## src/rtl/seq_alu_pkg.sv

```systemverilog
// Shared constants for the sequential ALU core.
// Covers op codes, FSM state encodings and Booth digit select codes.
package seq_alu_pkg;

    localparam logic [1:0] OP_ADD = 2'b00;
    localparam logic [1:0] OP_SUB = 2'b01;
    localparam logic [1:0] OP_MUL = 2'b10;
    localparam logic [1:0] OP_DIV = 2'b11;

    typedef enum logic [2:0] {
        S_IDLE     = 3'd0,
        S_ADDSUB   = 3'd1,
        S_MUL_STEP = 3'd2,
        S_DIV_STEP = 3'd3,
        S_DIV_FIX  = 3'd4,
        S_DONE     = 3'd5
    } state_e;

    // Booth digit select, packed as {sel_zero, sel_2m, negate}
    localparam logic [2:0] BOOTH_ZERO = 3'b100;
    localparam logic [2:0] BOOTH_P1   = 3'b000;
    localparam logic [2:0] BOOTH_P2   = 3'b010;
    localparam logic [2:0] BOOTH_N1   = 3'b001;
    localparam logic [2:0] BOOTH_N2   = 3'b011;

endpackage

```

## src/rtl/booth_radix4_recode.sv

```systemverilog
// Radix-4 Booth recoder: maps {Q[1],Q[0],q-1} to a digit in {0, +-M, +-2M}.
module booth_radix4_recode
    import seq_alu_pkg::*;
(
    input  logic [2:0] bits,
    output logic       sel_zero,
    output logic       sel_2m,
    output logic       negate
);

    logic [2:0] sel;

    always_comb begin
        sel = BOOTH_ZERO;
        unique case (bits)
            3'b000, 3'b111: sel = BOOTH_ZERO;
            3'b001, 3'b010: sel = BOOTH_P1;
            3'b011:         sel = BOOTH_P2;
            3'b100:         sel = BOOTH_N2;
            default:        sel = BOOTH_N1;
        endcase
    end

    assign {sel_zero, sel_2m, negate} = sel;

endmodule

```

## src/rtl/seq_alu_core.sv

```systemverilog
// Multi-cycle signed ALU core: add/sub, radix-4 Booth multiply, restoring divide,
// with valid/ready handshakes on operand and result sides.
module seq_alu_core
    import seq_alu_pkg::*;
#(
    parameter  int WIDTH = 16,
    localparam int CNT_W = $clog2(WIDTH) + 1
) (
    input  logic             clk,
    input  logic             reset,
    input  logic             in_valid,
    output logic             in_ready,
    input  logic [1:0]       op_code,
    input  logic [WIDTH-1:0] opa,
    input  logic [WIDTH-1:0] opb,
    output logic             out_valid,
    input  logic             out_ready,
    output logic [WIDTH-1:0] result_hi,
    output logic [WIDTH-1:0] result_lo,
    output logic             div_by_zero,
    output logic             div_overflow,
    output logic [2:0]       state_debug
);

    localparam int AW = WIDTH + 2;

    state_e             state_reg, state_next;
    logic [1:0]         op_reg, op_next;
    logic [AW-1:0]      acc_reg, acc_next;
    logic [WIDTH-1:0]   q_reg, q_next;
    logic               qm1_reg, qm1_next;
    logic [WIDTH-1:0]   m_reg, m_next;
    logic [CNT_W-1:0]   cnt_reg, cnt_next;
    logic               sign_q_reg, sign_q_next;
    logic               sign_r_reg, sign_r_next;
    logic [WIDTH-1:0]   hi_reg, hi_next;
    logic [WIDTH-1:0]   lo_reg, lo_next;
    logic               dbz_reg, dbz_next;
    logic               ovf_reg, ovf_next;

    logic               sel_zero, sel_2m, negate;
    logic [AW-1:0]      m_ext, addend, booth_sum;
    logic [WIDTH:0]     div_shift;
    logic [WIDTH+1:0]   div_diff;
    logic [WIDTH:0]     as_a, as_b, as_sum;
    logic [WIDTH-1:0]   abs_a, abs_b, q_fix, r_fix;

    booth_radix4_recode u_recode (
        .bits     ({q_reg[1:0], qm1_reg}),
        .sel_zero (sel_zero),
        .sel_2m   (sel_2m),
        .negate   (negate)
    );

    always_comb begin
        m_ext     = {{2{m_reg[WIDTH-1]}}, m_reg};
        addend    = sel_zero ? '0 : (sel_2m ? (m_ext << 1) : m_ext);
        addend    = negate ? -addend : addend;
        booth_sum = acc_reg + addend;

        div_shift = {acc_reg[WIDTH-1:0], q_reg[WIDTH-1]};
        div_diff  = {1'b0, div_shift} - {2'b00, m_reg};

        as_a   = {q_reg[WIDTH-1], q_reg};
        as_b   = {m_reg[WIDTH-1], m_reg};
        as_sum = (op_reg == OP_SUB) ? (as_a - as_b) : (as_a + as_b);

        abs_a = opa[WIDTH-1] ? -opa : opa;
        abs_b = opb[WIDTH-1] ? -opb : opb;
        q_fix = sign_q_reg ? -q_reg : q_reg;
        r_fix = sign_r_reg ? -acc_reg[WIDTH-1:0] : acc_reg[WIDTH-1:0];
    end

    always_comb begin
        state_next  = state_reg;
        op_next     = op_reg;
        acc_next    = acc_reg;
        q_next      = q_reg;
        qm1_next    = qm1_reg;
        m_next      = m_reg;
        cnt_next    = cnt_reg;
        sign_q_next = sign_q_reg;
        sign_r_next = sign_r_reg;
        hi_next     = hi_reg;
        lo_next     = lo_reg;
        dbz_next    = dbz_reg;
        ovf_next    = ovf_reg;

        unique case (state_reg)
            S_IDLE: begin
                if (in_valid) begin
                    op_next  = op_code;
                    acc_next = '0;
                    q_next   = opa;
                    qm1_next = 1'b0;
                    m_next   = opb;
                    cnt_next = '0;
                    unique case (op_code)
                        OP_ADD, OP_SUB: state_next = S_ADDSUB;
                        OP_MUL:         state_next = S_MUL_STEP;
                        default: begin
                            if (opb == '0) begin
                                hi_next    = opa;
                                lo_next    = '1;
                                dbz_next   = 1'b1;
                                state_next = S_DONE;
                            end else begin
                                q_next      = abs_a;
                                m_next      = abs_b;
                                sign_q_next = opa[WIDTH-1] ^ opb[WIDTH-1];
                                sign_r_next = opa[WIDTH-1];
                                state_next  = S_DIV_STEP;
                            end
                        end
                    endcase
                end
            end
            S_ADDSUB: begin
                {hi_next, lo_next} = {{(WIDTH-1){as_sum[WIDTH]}}, as_sum};
                state_next = S_DONE;
            end
            S_MUL_STEP: begin
                acc_next = {{2{booth_sum[AW-1]}}, booth_sum[AW-1:2]};
                q_next   = {booth_sum[1:0], q_reg[WIDTH-1:2]};
                qm1_next = q_reg[1];
                cnt_next = cnt_reg + CNT_W'(1);
                if (cnt_reg == CNT_W'(WIDTH/2 - 1)) begin
                    hi_next    = acc_next[WIDTH-1:0];
                    lo_next    = q_next;
                    state_next = S_DONE;
                end
            end
            S_DIV_STEP: begin
                acc_next = div_diff[WIDTH+1] ? {1'b0, div_shift} : {1'b0, div_diff[WIDTH:0]};
                q_next   = {q_reg[WIDTH-2:0], ~div_diff[WIDTH+1]};
                cnt_next = cnt_reg + CNT_W'(1);
                if (cnt_reg == CNT_W'(WIDTH - 1))
                    state_next = S_DIV_FIX;
            end
            S_DIV_FIX: begin
                lo_next = q_fix;
                hi_next = r_fix;
                // A non-negative quotient magnitude of 2^(WIDTH-1) only arises from MIN / -1.
                ovf_next   = ~sign_q_reg & q_reg[WIDTH-1];
                state_next = S_DONE;
            end
            S_DONE: begin
                if (out_ready) begin
                    dbz_next   = 1'b0;
                    ovf_next   = 1'b0;
                    state_next = S_IDLE;
                end
            end
            default: state_next = S_IDLE;
        endcase
    end

    always_ff @(posedge clk) begin
        if (!reset) begin
            state_reg  <= S_IDLE;
            op_reg     <= '0;
            acc_reg    <= '0;
            q_reg      <= '0;
            qm1_reg    <= 1'b0;
            m_reg      <= '0;
            cnt_reg    <= '0;
            sign_q_reg <= 1'b0;
            sign_r_reg <= 1'b0;
            hi_reg     <= '0;
            lo_reg     <= '0;
            dbz_reg    <= 1'b0;
            ovf_reg    <= 1'b0;
        end else begin
            state_reg  <= state_next;
            op_reg     <= op_next;
            acc_reg    <= acc_next;
            q_reg      <= q_next;
            qm1_reg    <= qm1_next;
            m_reg      <= m_next;
            cnt_reg    <= cnt_next;
            sign_q_reg <= sign_q_next;
            sign_r_reg <= sign_r_next;
            hi_reg     <= hi_next;
            lo_reg     <= lo_next;
            dbz_reg    <= dbz_next;
            ovf_reg    <= ovf_next;
        end
    end

    assign in_ready     = (state_reg == S_IDLE) & reset;
    assign out_valid    = (state_reg == S_DONE);
    assign result_hi    = hi_reg;
    assign result_lo    = lo_reg;
    assign div_by_zero  = dbz_reg;
    assign div_overflow = ovf_reg;
    assign state_debug  = state_reg;

endmodule

```

## config.mk

```make
export PLATFORM = ihp-sg13g2
export DESIGN_NAME = seq_alu_core
export DESIGN_NICKNAME = d
export VERILOG_FILES = /design/src/rtl/seq_alu_pkg.sv /design/src/rtl/booth_radix4_recode.sv /design/src/rtl/seq_alu_core.sv
export SDC_FILE = /design/constraint.sdc
export NUM_CORES = 1
export LEC_CHECK = 0
export ABC_AREA = 1
export BUFFER_PORTS_ARGS = -buffer_cell sg13g2_buf_1
export CAP_MARGIN = 5
export CORE_UTILIZATION = 45
export DETAILED_ROUTE_END_ITERATION = 7
export PLACE_DENSITY = 0.63
export SETUP_SLACK_MARGIN = 0.1
export SKIP_LAST_GASP = 1
export SYNTH_ARGS = -nofsm -noshare
export SYNTH_HDL_FRONTEND = slang
export SYNTH_SLANG_ARGS = --single-unit
```

## constraint.sdc

```tcl
create_clock -name clk -period 4.8 [get_ports clk]
set_clock_uncertainty 0.2 [all_clocks]
set_input_delay 0.96 -clock clk [delete_from_list [all_inputs] [get_ports clk]]
set_output_delay 0.96 -clock clk [all_outputs]
set_load 0.02 [all_outputs]
```

======== After elaboration in Yosys (flattened, before gate mapping) ========
Cells that the tools add are included.
storage, ports and cells
  register bits ........................... 97
  word-level logic and storage cells ...... 121
operators by class
  add/sub/neg operators ................... 10
  equal/unequal tests ..................... 21
  mux-type cells .......................... 45
  bitwise operators ....................... 7
  reductions and logical operators ........ 25
operators by type and width
  cell                  number
  $mux W16              18
  $pmux W16 S4          2
  $neg A16 Y16          4
  $mux W18              3
  $pmux W18 S3          1
  $pmux W16 S3          1
  $mux W17              2
  $add A18 B18 Y18      1
  $neg A18 Y18          1
  $sub A17 B16 Y18      1
  $add A16 B16 Y17      1
  $sub A16 B16 Y17      1
  $logic_not A16 Y1     1
  $mux W3               5
  $pmux W3 S5           1
  $eq A3 B2 Y1 const B  4
  $eq A3 B3 Y1 const B  4
  $pmux W3 S4           1
  $ne A2 B2 Y1 const B  5
  $pmux W5 S2           1
  $reduce_and A2 Y1     5
  $reduce_and A5 Y1     2
  $reduce_or A2 Y1      5
  $reduce_and A4 Y1     2
  20 further kinds      36

======== Longest topological paths before layout ========
Gate-level depths: netlist of run 1.
  depth in word-level cells ............... 10
  gate-level depth with buffers ........... 34
  gate-level depth less buffers ........... 32

======== Modules after synthesis ========
From an unflattened synthesis of run 1, not the netlist that was laid out.
unflattened totals
  cells, all modules ...................... 1391
  area, all modules ....................... 16485.4 µm²
by module, submodules not included
  module               times used  cells an instance  area an instance (µm²)  seq. area each (µm²)
  seq_alu_core         1           1382               16411.1                 4751.9
  booth_radix4_recode  1           9                  74.4                    0.0

======== Worst setup path before layout of run 1 ========
No wires, ideal clock.
  path type ............................... input to register
  start ................................... input port opb[2]
  end ..................................... register lo_reg[0], in the netlist result_lo[0]
  arrival time ............................ 2889 ps
  required time ........................... 4476 ps
  path slack .............................. 1588 ps
  cell stages on the path ................. 18
  buffers on the path ..................... 3
  path through ............................ inv_1 nand3_1 nand2b_1 nor4_1 nand3b_1 nor2_1 inv_1 nor3_1 nand2b_1 nor3_1 nand2_1 o21ai_1 nor2b_1 buf_1 buf_1 buf_1 o21ai_1 a21oi_1
on the way
  cells in the longest elaborated chain, start to end .. 3
RTL lines
  element                      line                 RTL
  from (decl)                  seq_alu_core.sv:15   input logic [WIDTH-1:0] opb,
  $logic_not A16 Y1            seq_alu_core.sv:102  if (opb == '0) begin
  $ne A2 B2 Y1 (no line)       --
  $reduce_and A5 Y1 (no line)  --
  to (signal assigned)         seq_alu_core.sv:184  lo_reg <= lo_next;
  to (decl)                    seq_alu_core.sv:37   logic [WIDTH-1:0] lo_reg, lo_next;
No other way between the ends.
A chain may end at the register's enable or synchronous reset.

======== Worst setup path in the final report of run 1 ========
  start ................................... register m_reg[0]
  end ..................................... register hi_reg[7], in the netlist result_hi[7]
on the way
  cells in the longest elaborated chain, start to end .. 7
  elaborated cells between the ends (all ways) .. 10
RTL lines
  element                 line                 RTL
  from (decl)             seq_alu_core.sv:32   logic [WIDTH-1:0] m_reg, m_next;
  from (signal assigned)  seq_alu_core.sv:179  m_reg <= m_next;
  $mux W16                seq_alu_core.sv:57   addend = sel_zero ? '0 : (sel_2m ? (m_ext << 1) : m_ext);
  $mux W18                seq_alu_core.sv:57
  $neg A18 Y18            seq_alu_core.sv:58   addend = negate ? -addend : addend;
  $mux W18                seq_alu_core.sv:58
  $add A18 B18 Y18        seq_alu_core.sv:59   booth_sum = acc_reg + addend;
  $mux W16                seq_alu_core.sv:127  if (cnt_reg == CNT_W'(WIDTH/2 - 1)) begin
  $pmux W16 S4 (*)        seq_alu_core.sv:89   unique case (state_reg)
  to (signal assigned)    seq_alu_core.sv:183  hi_reg <= hi_next;
  to (decl)               seq_alu_core.sv:36   logic [WIDTH-1:0] hi_reg, hi_next;
Every way passes the cells marked *; elsewhere a longest branch is shown, timed or not. The select of a mux whose other input is x is not followed.

==> results of run 1 <==
==> area by class of cell <==
class                      instances  area share (%)
tie                               97           3.897
inverter                         178           5.534
sequential                        97           26.30
clock buffer                      17           4.148
multi-input combinational       1034           53.44
timing repair buffer             155           6.227
clock inverter                    15          0.4519
==> power groups by stage <==
stage / registers [mW] / clock network (mW) / logic (mW)
finish: 1.65 / 0.788 / 2.85
detailed placement: 1.66 / 0 / 2.81
floorplan: 1.63 / 0 / 2.09
CTS: 1.65 / 0.802 / 2.82
global placement: 1.66 / 0 / 2.76
global route: 1.68 / 0.835 / 3.17
==> logic make-up (layout without fill, tap and decap cells) <==
kind of cell / after synthesis / after routing
xor+xnor: 74 / 74
buf+inv: 259 / 365
other cells: 1 / 97
compound gates: 382 / 382
flops: 97 / 97
simple gates: 578 / 578
==> worst paths after layout <==
check,slack (ns),end,depth (start not counted),startpoint
setup / recovery,0.98,result_hi[7]$_SDFFE_PN0P_,27,m_reg[0]$_SDFFE_PN0P_
hold reg to reg,0.09,div_overflow$_SDFFE_PN0P_,2,div_overflow$_SDFFE_PN0P_
hold / removal,0.09,div_overflow$_SDFFE_PN0P_,2,div_overflow$_SDFFE_PN0P_
setup reg to reg,0.98,result_hi[7]$_SDFFE_PN0P_,27,m_reg[0]$_SDFFE_PN0P_
==> cell usage after synthesis, types with 3 or more instances <==
| cell | n | area [µm²] |
|---|---|---|
| a21o_1 | 5 | 63.50 |
| a21oi_1 | 177 | 1606 |
| a21oi_2 | 5 | 72.58 |
| a221oi_1 | 37 | 537.1 |
| a22oi_1 | 5 | 54.24 |
| and2_1 | 3 | 27.22 |
| and3_1 | 4 | 50.80 |
| buf_1 | 63 | 457.2 |
| buf_2 | 8 | 72.58 |
| buf_4 | 6 | 87.09 |
| buf_8 | 3 | 70.76 |
| dfrbpq_1 | 97 | 4752 |
| inv_1 | 169 | 919.9 |
| inv_2 | 7 | 50.80 |
| nand2_1 | 169 | 1227 |
| nand2_2 | 18 | 196.0 |
| nand2b_1 | 29 | 263.1 |
| nand3_1 | 85 | 771.1 |
| nand3b_1 | 20 | 254.0 |
| nand4_1 | 4 | 43.55 |
| nor2_1 | 154 | 1118 |
| nor2_2 | 8 | 87.09 |
| nor2b_1 | 14 | 127.0 |
| nor2b_2 | 7 | 88.91 |
| nor3_1 | 53 | 480.8 |
| nor3_2 | 3 | 48.99 |
| nor4_1 | 7 | 76.20 |
| o21ai_1 | 153 | 1388 |
| xnor2_1 | 58 | 841.9 |
| xor2_1 | 16 | 232.2 |
==> through the flow <==
stage	instance area [µm²]	hold WS, ns
after global routing	18070	0.1168
after detailed placement	17240	0.08227
after CTS	18070	0.09557
after floorplan	16840	0.06713
final	18070	0.09028
after global placement	17240	0.07775
==> per-layer routing <==
metal   global-route usage [%]  vias to the layer above  part of all wire, %
Metal5                       0                        -                0.077
Metal3                   18.77                      279                   49
Metal1                       -                     4991                    -
Metal4                 0.06071                        2                  4.6
Metal2                   24.80                     4399                   47
==> tightest hold or removal path: stages (launching register included) <==
cell      delay [ns]
dfrbpq_1        0.17
inv_1           0.03
a21oi_1         0.05
==> summary.txt, run 1 <==
Placement
  • Pre-CTS setup slack: 0.9437 ns
  • PortBufs: 76
  • Gpl congestion: 0.5105
  • Placed cells: 1561
  • Post-DP HPWL: 33860 µm

Clocking
  • Htree depth: 4
  • Worst-path clk slew: 0.03 ns
  • # hold bufs at CTS: 0
  • Max Root-Sink Buffers: 2
  • Root Buffer: buf_8
  • CTS Sinks: 97
  • Post-CTS sizing: 0
  • Post-CTS Setup Inserts: 0
  • Skew-Pair Late Insertion Delay: 0.31 ns
  • CTS tree: done
  • TritonCTS Buffers: 17

Global route
  • Vias in the first global route: 9452
  • Total gr overflow: 0
  • Overall Global Routing Usage: 10.77%
  • Largest net degree at the start of global routing: 17
  • First-pass GRT wire length: 62910 µm
  • Initial antenna violation count: 0

Die
  • Die span in y: 224.4 µm
  • Taps Inserted: 0
  • Die area: 50360 µm²
  • I/O pin cnt: 77
  • Num rows: 49
  • DIE WIDTH: 224.4 µm
  • Core area: 35030 µm²
  • Starting Density: 46.09%

Yosys
  • Largest family of logic cells by synthesized area: simple AND/OR/NAND/NOR gates
  • Mapped Cells: 1391
  • Simple-gate share of the synthesized area: 30.09%
  • XOR/XNOR share of the synthesized area: 6.653%
  • Ys flop type: dfrbpq_1
  • Yosys cell types: 34
  • Syn Area/Cell: 11.61 µm²
  • Synth Warn #: 1
  • Mux cell area share after synthesis: 0%
  • Post-Syn Area: 16150 µm²
  • Complex-gate fraction of the synthesized area: 23.05%
  • #FFs+latches synth: 97
  • Register area share after synthesis: 29.43%

Setup path
  • Startpoint Class: register
  • CP dominant cell by count: nand2_1
  • Worst Setup End Kind: register
  • Buf/Inv on CP: 5
  • Slowest cell on crit path: xnor2_1
  • Slowest cell delay on critical path: 0.30 ns
  • WP data arrival: 3.80 ns
  • Crit-path leading delay family: simple AND/OR/NAND/NOR gates
  • Critical path class: register to register
  • Worst EP required: 4.77 ns
  • CP Max Fanout: 8

Timing
  • Setup WS post-layout: 0.9753 ns
  • Fmax achieved: 0.2615 GHz
  • # setup viols final: 0
  • Slew Limit Fails: 0
  • Worst-Margin Slew: 0.6910 ns
  • Final min period: 3.825 ns
  • Relative slew slack: 72.44%
  • Max-fanout violation count: 1
  • Final hold violation count: 0
  • Final setup TNS: 0 ns
  • RSZ-0062 raised after global routing: no
  • Final critical-path share of the clock period: 79.68%

Drt
  • Vias: 9671
  • Routed Wire Length: 41300 µm
  • Routed length per placed instance: 25.93 µm
  • # DRC: 0
  • Mean number of vias per cell: 6.071
  • Initial DRC Count: 563
  • Metal2 Routed Length: 19250 µm
  • DR WL Metal4: 1919 µm
  • Detailed-router iteration count before antenna repair: 5
  • Metal3 wire len: 20100 µm
  • Antenna viol nets, final: 0

Final layout
  • N_diodes: 0
  • Count of non-filler cells in the finished layout: 1593
  • Final #Nets: 1618
  • Commonest non-fill, non-tap cells in the layout: inv_1, a21oi_1, nand2_1
  • Layout area overhead: 11.89%
  • Multi-input logic area: 9654 µm²
  • Most common cell after layout, fill and taps aside: inv_1
  • Max FFs per register: 18
  • # fillers: 2200
  • Layout cell share with drive strength beyond 1: 4.206%
  • Register area: 4752 µm²
  • Post-layout util: 51.57%

Power
  • Total Power: 5.290 mW
  • Cell Pwr Density: 292.8 nW/µm²
  • Leakage power: 1108 nW
  • Sequential power share: 31.2%
  • Clk pwr share: 14.9%
  • Switch Pwr: 2.371 mW
  • Sw Share: 44.83%
  • Internal: 2.918 mW
  • Logic pwr share: 53.9%
  • VDD IR max: 8.896 mV

Outcome
  • Failing checks: max-fanout violations
  • Status: finished with violations

Hold path
  • Hold Crit Class: register to register

Job
  • Max Cap Violations: 0
(Power assumes the default switching activity.)
==> run 2, diff against run 1 <==
ABC_AREA = 0   (was 1)
PLACE_DENSITY = 0.65   (was 0.63)
clock period = 3.5 ns   (was 4.8 ns; I/O delays follow)
==> run 2 against run 1 <==
  * The run still ends with max-fanout violations unresolved
  * Total power grew 31%
  * Final cell count rose by 6.3%
  * Global-route usage grew 0.25 points
  * Cell area grew 13%
  * Synthesized cell count up 6.6%
==> summary.txt, run 2 <==
Drt
  • Detailed-router iteration count before antenna repair: 4
  • Routed length per placed instance: 27.74 µm
  • Mean number of vias per cell: 6.494
  • Routed Wire Length: 46990 µm
  • Antenna viol nets, final: 0
  • Initial DRC Count: 811
  • Metal2 Routed Length: 23640 µm
  • Metal3 wire len: 20460 µm
  • # DRC: 0
  • DR WL Metal4: 2844 µm
  • Vias: 11000
  • Top sig layer: Metal5

Timing
  • Worst-Margin Slew: 0.4858 ns
  • Final critical-path share of the clock period: 92.50%
  • Max-fanout violation count: 1
  • Slew Limit Fails: 0
  • Final min period: 3.238 ns
  • Final setup TNS: 0 ns
  • Hold slack: 0.1021 ns
  • Fmax achieved: 0.3089 GHz
  • Relative slew slack: 80.63%
  • # setup viols final: 0
  • Final hold violation count: 0
  • RSZ-0062 raised after global routing: no

Global route
  • Vias in the first global route: 10458
  • First-pass GRT wire length: 71320 µm
  • Initial antenna violation count: 0
  • Total gr overflow: 0
  • Overall Global Routing Usage: 11.01%
  • Largest net degree at the start of global routing: 17

Setup path
  • Critical Path Source: m_reg[1]$_SDFFE_PN0P_
  • Critical path class: register to register
  • Slowest cell on crit path: nor4_2
  • Worst R2R Path Depth: 13
  • End of the critical path: result_hi[6]$_SDFFE_PN0P_
  • Cells along the critical path: or4_1 -> nor4_2 -> a21oi_1 -> xnor2_1 -> or3_1 -> a21oi_1 -> nor4_2 -> a221oi_1 -> nor4_2 -> nand4_1 -> nand4_1 -> buf_1 -> a21oi_1
  • Crit Reg-Reg Startpoint: m_reg[1]$_SDFFE_PN0P_
  • Slowest cell delay on critical path: 0.33 ns
  • Worst EP required: 3.49 ns
  • WP data arrival: 3.23 ns
  • Worst Setup End Kind: register
  • R2R setup slack: 0.26 ns
  • Startpoint Class: register
  • CP Max Fanout: 8
  • RR Endpoint: result_hi[6]$_SDFFE_PN0P_

Yosys
  • Register area share after synthesis: 25.89%
  • Ranking of synthesized cells by area: dfrbpq_1, xnor2_1, a21oi_1
  • Most common cell in the netlist: a21oi_1
  • Yosys cell types: 39
  • Syn Area/Cell: 12.38 µm²
  • Mapped Cells: 1483
  • Synth area leader: dfrbpq_1
  • Most common library cells after synthesis: a21oi_1, nor2_1, nand2_1
  • #FFs+latches synth: 97
  • Synth Warn #: 1
  • Post-Syn Area: 18360 µm²
  • Ys flop type: dfrbpq_1
  • Top-area cell type share of the netlist area: 25.89%

Hold path
  • Hold_sp: result_lo[9]$_SDFFE_PN0P_
  • Hold Crit Class: register to register

Final layout
  • Final #Nets: 1719
  • Layout area overhead: 10.74%
  • N_diodes: 0
  • Max FFs per register: 18
  • Most common cell after layout, fill and taps aside: buf_1
  • Commonest non-fill, non-tap cells in the layout: buf_1, a21oi_1, nor2_1
  • Layout cell share with drive strength beyond 1: 2.420%

Die
  • DIE WIDTH: 237.0 µm
  • Die area: 56160 µm²
  • Taps Inserted: 0
  • I/O pin cnt: 77
  • Core area: 40390 µm²
  • Die span in y: 237.0 µm
  • Starting Density: 45.45%
  • Num rows: 53

Clocking
  • TritonCTS Buffers: 17
  • Htree depth: 4
  • Skew-Pair Late Insertion Delay: 0.32 ns
  • CTS tree: done
  • Root Buffer: buf_8
  • Worst-path clk slew: 0.03 ns
  • # hold bufs at CTS: 0
  • Max Root-Sink Buffers: 2
  • CTS Sinks: 97

Power
  • VDD IR max: 7.231 mV
  • Leakage power: 1327 nW
  • Cell Pwr Density: 339.7 nW/µm²
  • Total Power: 6.906 mW

Placement
  • PortBufs: 76
  • Post-DP HPWL: 38290 µm
  • Gpl congestion: 0.5024

Job
  • Max Cap Violations: 0

Outcome
  • Status: finished with violations
  • Failing checks: max-fanout violations
## run 2: cell count changes after synthesis, moves of 18 or more
cell and change:
nand2_1 -27, xnor2_1 +78, mux2_1 +18, and2_1 +24, buf_1 +55, a22oi_1 +25
nand3_1 -50, inv_1 -111, a221oi_1 +23
## run 2: repair_timing
action,in CTS,in global routing
endpoints found under the setup margin,0,4
gates resized for setup,0,0
setup buffers,0,3
## run 2: worst max-delay path, delay by kind of cell, from the launching register on
family                    cells  cell delay, ns
xor gates and xnor gates      1            0.28
DFF                           1            0.25
and+or+nand+nor               7            1.75
buffers and inverters         1            0.20
AOI/OAI and AO/OA             4            0.45
## run 2: layout make-up
| cell class | count | area [µm²] |
|---|---|---|
| tie | 97 | 704.0 |
| multi-input combinational | 1183 | 12050 |
| timing repair buffer | 227 | 1677 |
| clock buffer | 17 | 749.3 |
| clock inverter | 15 | 81.65 |
| sequential | 97 | 4752 |
| fill | 2468 | 20060 |
| inverter | 58 | 315.7 |
## run 2: kinds of logic (layout without fill, tap and decap cells)
kind of cell    after synthesis  after routing  synth area share, %
flops                        97             97                25.89
simple gates                572            572                26.95
other cells                   1             97              0.03954
buf+inv                     202            317                8.431
xor+xnor                    165            165                13.05
compound gates              427            427                23.75
mux                          19             19                1.888
## run 2: where the power goes
| part | switching [mW] | internal (mW) |
|---|---|---|
| clock | 0.388 | 0.698 |
| sequential | 0.185 | 1.92 |
| combinational | 2.34 | 1.37 |
| total | 2.92 | 3.99 |
## run 2: worst min path at each step
stage                                      endpoint  cells past startpoint
after floorplan             cnt_reg[4]$_SDFFE_PN0P_                      2
after global placement    result_lo[7]$_SDFFE_PN0P_                      2
after detailed placement  result_lo[8]$_SDFFE_PN0P_                      2
after CTS                 result_lo[8]$_SDFFE_PN0P_                      2
after global routing      result_lo[8]$_SDFFE_PN0P_                      2
final                     result_lo[9]$_SDFFE_PN0P_                      2
## run 2: metrics by stage
step | setup slack [ns] | utilization (%) | area (µm²) | cells
after detailed placement | 0.04628 | 48.18 | 19460 | 1659
after global routing | 0.1062 | 50.34 | 20330 | 1694
final | 0.2625 | 50.34 | 20330 | 1694
after floorplan | 0.5273 | - | 19050 | 1579
after CTS | 0.2390 | 50.24 | 20290 | 1691
after global placement | 0.1125 | 48.18 | 19460 | 1659
## run 2: per-layer routing
| layer | GRT usage, % | vias to the layer above |
|---|---|---|
| Metal5 | 0 | - |
| Metal4 | 0.2246 | 6 |
| Metal3 | 17.28 | 408 |
| Metal2 | 27.58 | 5094 |
| Metal1 | - | 5492 |
